[config.mk]
export PLATFORM = asap7
export DESIGN_NAME = sseg_display_arbiter
export DESIGN_NICKNAME = d
export VERILOG_FILES = /design/src/rtl/sseg_display_arbiter.sv
export SDC_FILE = /design/constraint.sdc
export NUM_CORES = 1
export LEC_CHECK = 0
export ABC_AREA = 1
export BUFFER_PORTS_ARGS = -buffer_cell BUFx4_ASAP7_75t_R
export CAP_MARGIN = 20
export CORE_UTILIZATION = 52
export CORNER = WC
export CTS_BUF_LIST = BUFx8_ASAP7_75t_R
export CTS_CLUSTER_DIAMETER = 15
export CTS_CLUSTER_SIZE = 14
export DETAILED_ROUTE_END_ITERATION = 7
export HOLD_SLACK_MARGIN = 15.0
export PLACE_DENSITY = 0.87
export SLEW_MARGIN = 20
export SYNTH_ARGS = -nofsm -noshare
export SYNTH_HDL_FRONTEND = slang
export SYNTH_SLANG_ARGS = --single-unit
[constraint.sdc]
# times in ps, capacitances in fF
create_clock -name clk -period 573 [get_ports clk]
set_input_delay 143.25 -clock clk [delete_from_list [all_inputs] [get_ports clk]]
set_output_delay 143.25 -clock clk [all_outputs]
set_load 0.5 [all_outputs]
[src/rtl/sseg_display_arbiter.sv]
// sseg_display_arbiter
//   Shares one 4-digit seven-segment display between NREQ requesters.
//   Requesters are served round robin. An owner keeps the display for at
//   least HOLD_CYCLES while others contend. Between owners the display is
//   blanked for GAP_CYCLES cycles.
//
// Ports
//   clk        in   1        clock, rising edge
//   rst        in   1        asynchronous active-high reset
//   req        in   NREQ     level request per requester
//   data       in   16*NREQ  requester i digits at data[16*i +: 16], {d3,d2,d1,d0}
//   grant      out  NREQ     one-hot (or zero) current owner, registered
//   busy       out  1        high whenever the FSM is not IDLE
//   d3..d0     out  4 each   hex digits to the display driver, registered
//   state_dbg  out  2        current FSM state (0 IDLE, 1 OWN, 2 GAP)
//
// Handshake: req is a level. A requester owns the display while its grant
// bit is high. Dropping req releases the display at the next edge,
// whatever the remaining hold time.
module sseg_display_arbiter #(
    parameter int          NREQ        = 3,
    parameter int          HOLD_CYCLES = 8,
    parameter int          GAP_CYCLES  = 2,
    parameter logic [15:0] BLANK_VAL   = 16'h0000
) (
    input  logic              clk,
    input  logic              rst,
    input  logic [NREQ-1:0]   req,
    input  logic [16*NREQ-1:0] data,
    output logic [NREQ-1:0]   grant,
    output logic              busy,
    output logic [3:0]        d3,
    output logic [3:0]        d2,
    output logic [3:0]        d1,
    output logic [3:0]        d0,
    output logic [1:0]        state_dbg
);

    localparam int CMAX = (HOLD_CYCLES > GAP_CYCLES) ? HOLD_CYCLES : GAP_CYCLES;
    localparam int CW   = $clog2(CMAX + 1);
    localparam int LW   = (NREQ > 1) ? $clog2(NREQ) : 1;

    typedef enum logic [1:0] {
        IDLE = 2'd0,
        OWN  = 2'd1,
        GAP  = 2'd2
    } state_t;

    state_t          state_q, state_d;
    logic [LW-1:0]   owner_q, owner_d;
    logic [CW-1:0]   hold_q, hold_d;
    logic [CW-1:0]   gap_q, gap_d;
    logic [NREQ-1:0] grant_q, grant_d;
    logic [15:0]     digits_q, digits_d;

    logic [LW-1:0]   win;
    logic            win_found;
    logic [NREQ-1:0] owner_onehot;
    logic            others_req;

    // Round-robin pick: scan from owner+1 upward with wrap. The current
    // owner is examined last, so it only wins again when nobody else asks.
    always_comb begin
        win       = owner_q;
        win_found = 1'b0;
        for (int i = 1; i <= NREQ; i++) begin
            if (!win_found && req[(int'(owner_q) + i) % NREQ]) begin
                win       = LW'((int'(owner_q) + i) % NREQ);
                win_found = 1'b1;
            end
        end
    end

    assign owner_onehot = NREQ'(1) << owner_q;
    assign others_req   = |(req & ~owner_onehot);

    always_comb begin
        state_d  = state_q;
        owner_d  = owner_q;
        hold_d   = hold_q;
        gap_d    = gap_q;
        grant_d  = '0;
        digits_d = BLANK_VAL;
        case (state_q)
            IDLE: begin
                if (win_found) begin
                    state_d  = OWN;
                    owner_d  = win;
                    hold_d   = CW'(HOLD_CYCLES - 1);
                    grant_d  = NREQ'(1) << win;
                    digits_d = data[16*int'(win) +: 16];
                end
            end
            OWN: begin
                // An owner drop always forces the blank gap, even if other
                // requests are already waiting.
                if (!req[owner_q] || (hold_q == '0 && others_req)) begin
                    state_d = GAP;
                    gap_d   = CW'(GAP_CYCLES - 1);
                end else begin
                    grant_d  = owner_onehot;
                    digits_d = data[16*int'(owner_q) +: 16];
                    if (hold_q != '0) begin
                        hold_d = hold_q - CW'(1);
                    end
                end
            end
            GAP: begin
                if (gap_q != '0) begin
                    gap_d = gap_q - CW'(1);
                end else if (win_found) begin
                    state_d  = OWN;
                    owner_d  = win;
                    hold_d   = CW'(HOLD_CYCLES - 1);
                    grant_d  = NREQ'(1) << win;
                    digits_d = data[16*int'(win) +: 16];
                end else begin
                    state_d = IDLE;
                end
            end
            default: begin
                state_d = IDLE;
            end
        endcase
    end

    always_ff @(posedge clk or posedge rst) begin
        if (rst) begin
            state_q  <= IDLE;
            owner_q  <= LW'(NREQ - 1);
            hold_q   <= '0;
            gap_q    <= '0;
            grant_q  <= '0;
            digits_q <= BLANK_VAL;
        end else begin
            state_q  <= state_d;
            owner_q  <= owner_d;
            hold_q   <= hold_d;
            gap_q    <= gap_d;
            grant_q  <= grant_d;
            digits_q <= digits_d;
        end
    end

    assign grant            = grant_q;
    assign busy             = (state_q != IDLE);
    assign {d3, d2, d1, d0} = digits_q;
    assign state_dbg        = state_q;

endmodule

==> summary.md <==
| Metric | Value |
|---|---|
| Status | `completed` |
| Buf/Inv on CP | `3` |
| Critical path cell sequence | `BUFx6f, NOR2x2, INVx2, AOI21x1, NOR2x2, NAND2x2, NOR2x2, NAND2x2, BUFx6f, AND3x1, OAI21x1, NAND3x2` |
| CTS clk-pin slew, worst paths | `20 ps` |
| IO Count | `75` |
| Distinct cells, synth | `31` |
| Die W | `11.1 microns` |
| Reg2reg start | `owner_q[1]` |
| Worst path top cell family by delay | `simple AND/OR/NAND/NOR gates` |
| Number of buffers created by CTS | `5` |
| Max-cap violation count | `0` |
| # clock sinks | `31` |
| Switching share of power | `49.5%` |
| Worst hold path type | `flop to flop` |
| First-pass iteration count of the detailed router | `2` |
| Worst Setup Start Kind | `flop` |
| Post-Synthesis Cells | `328` |
| Nets | `507` |
| Drt drc | `0` |
| 1st-iter DRT viols | `49` |
| Commonest non-fill, non-tap cell in the layout | `BUFx4` |
| M3 Use GR | `19.6%` |
| Drt wl/cell | `1.80 microns` |
| Worst-path fanout max | `13` |
| Slew Limit Fails | `0` |
| Gr usage total | `9.47%` |
| Cell Area, Synth | `43.4 sq um` |
| Worst Path Arrival | `593 ps` |
| Initial Utilization | `53.6%` |
| Vias | `3379` |
| Synth Warn # | `1` |
| PortBufs | `74` |
| Combinational share of power | `76.9%` |
| Die area | `124 sq um` |
| Antenna diodes | `0` |
| First element of the critical path | `owner_q[1]` |
| Highest clock rate | `1.79 GHz` |
| M2 WL | `323 microns` |
| Crit share post-route | `97.2%` |
| PD cells | `10300 nW/um^2` |
| CTS root buf | `BUFx8` |
| Post-DP HPWL | `767 microns` |
| Avg Inst Size Synth | `0.132 sq um` |
| M4 wire length | `101 microns` |
| Hold_buf cts | `0` |
| Placement Rows | `33` |
| M4 GRT Util | `1.86%` |
| Setup violators final | `0` |
| Area grow syn2layout | `29.5%` |
| Seq cells post-synth | `31` |
| Setup Crit Path Kind | `flop to flop` |
| CP endpoint kind | `flop` |
| M2 Track Usage GR | `21.3%` |
| Final Skew | `2.80 ps` |
| VDD IR max | `0.00327 V` |
| Measured slew at the worst slew-check pin | `119 ps` |
| Most frequent cells in the layout | `74 x BUFx4, 52 x INVx1, 31 x DFFASRHQNx1, 31 x TIEHIx1, 28 x NAND2x1` |
| Final instance area | `56.1 sq um` |
| Hold Crit Start | `hold_q[3]` |
| Crit-path most repeated cell | `NOR2x2` |
| Total gr overflow | `0` |
| Largest net degree at the start of global routing | `19` |
| Die H | `11.1 microns` |
| Psw | `285 uW` |
| DR vias/cell | `6.49` |
| Vias in the first global route | `3267` |
| Tot Pwr | `577 uW` |
| Worst-case clock buffer depth | `2` |
| Core Area | `80.8 sq um` |
| Part of the power in registers | `15.0%` |
| Sequential share of the synthesized area | `27.1%` |
| Gp weighted congestion | `0.561` |
| Fraction of layout cells with a size suffix above 1 | `37.1%` |
| Global route hottest layer | `M2` |
| WL M3 | `468 microns` |
| Worst path max stage delay | `114 ps` |
| Final TNS setup | `0 ps` |
| Clock share of power | `8.1%` |
| LEAKAGE | `0.585 uW` |
| Drt total wl | `939 microns` |
| Post-DRT Antenna Nets | `0` |
| Slowest cell on crit path | `DFFASRHQNx1` |
| CTS tree | `built` |
| First-pass GRT wire length | `1500 microns` |
| Final Hold Fails | `0` |
| Clock Latency Late Sink | `66 ps` |
| Placed Area | `53.9 sq um` |
| Pint | `291 uW` |
| CTS H-tree lvls | `2` |
| Required time worst endpoint | `609 ps` |
| Post-layout min period | `557 ps` |
| Max-slew headroom | `62.9%` |
[cell type report]
cell class | count | area [sq um]
clock buffers | 6 | 1.05
fillers | 383 | 24.7
multi-input cells | 223 | 26.8
repair buffers | 101 | 10.2
clock inverters | 2 | 0.131
well taps | 66 | 1.92
inverters | 61 | 2.92
tie cells | 31 | 1.36
flip-flops and latches | 31 | 11.8
[path summary, 6_finish.rpt]
check | cells past startpoint | slack (ps) | to
min | 1 | 83 | hold_q[3]
min reg2reg | 1 | 83 | hold_q[3]
min in group asynchronous | 2 | 114 | gap_q[0]
max in group asynchronous | 3 | 338 | digits_q[8]
max | 12 | 16 | digits_q[15]
max reg2reg | 12 | 16 | digits_q[15]
[flip-flops by register name, indices dropped and copies added (netlist names)]
| signal | cells |
|---|---|
| digits_q | 16 |
| gap_q | 4 |
| grant | 3 |
| hold_q | 4 |
| owner_q | 2 |
| state_dbg | 2 |
[cell families (layout without fill, tap and decap cells)]
group	count (synthesis)	count (layout)	share of synthesized area [%]
compound gates	104	104	27.4
simple gates	119	119	34.3
other cells	1	31	0.101
flops	31	31	27.1
buf+inv	73	170	11.0
[per-layer routing]
layer | vias to the layer above | part of all wire, %
M5 | 0 | 4.8
M6 | 0 | 0
M4 | 48 | 11
M2 | 1793 | 34
M3 | 244 | 50
M7 | - | 0
M1 | 1294 | -
[stage by stage]
| step | std cells | worst slack, ps | util (%) | hold WS, ps |
|---|---|---|---|---|
| after floorplan | 358 | 1.31 | - | 76.4 |
| after global placement | 504 | 12.7 | 66.7 | 78.7 |
| after detailed placement | 504 | 2.19 | 66.7 | 82.2 |
| after CTS | 512 | 0.672 | 68.2 | 82.2 |
| after global routing | 521 | -0.679 | 69.4 | 86.1 |
| final | 521 | 15.8 | 69.4 | 83.0 |
[cells in the mapped netlist, drive strengths merged]
cell / n / area (sq um)
INV: 61 / 2.84
NAND2: 43 / 4.64
DFFASRHQN: 31 / 11.8
NOR2: 28 / 3.09
AO21: 27 / 2.38
NAND3: 24 / 4.77
OAI21: 24 / 2.80
AOI21: 22 / 2.57
AO22: 12 / 1.57
BUF: 12 / 1.94
AND2: 10 / 0.875
AOI22: 10 / 1.46
AND3: 8 / 0.700
OA21: 5 / 0.510
NOR3: 4 / 0.642
OR3: 2 / 0.175
AO221: 1 / 0.146
AO31: 1 / 0.233
AO32: 1 / 0.117
OA211: 1 / 0.117
TIEHI: 1 / 0.0437
[repair_timing]
action	CTS	global route
setup endpoints to repair	0	17
setup buffers	0	9
resized for setup	0	7
[power groups by stage]
stage / combinational (uW) / sequential [uW] / clock [uW]
after global placement: 416 / 87.0 / 0
after CTS: 424 / 86.6 / 47.1
final: 444 / 86.4 / 46.8
after global routing: 464 / 87.5 / 48.7
after detailed placement: 424 / 87.3 / 0
after floorplan: 360 / 88.0 / 0
Note: power is estimated with default switching activity, not from simulation.
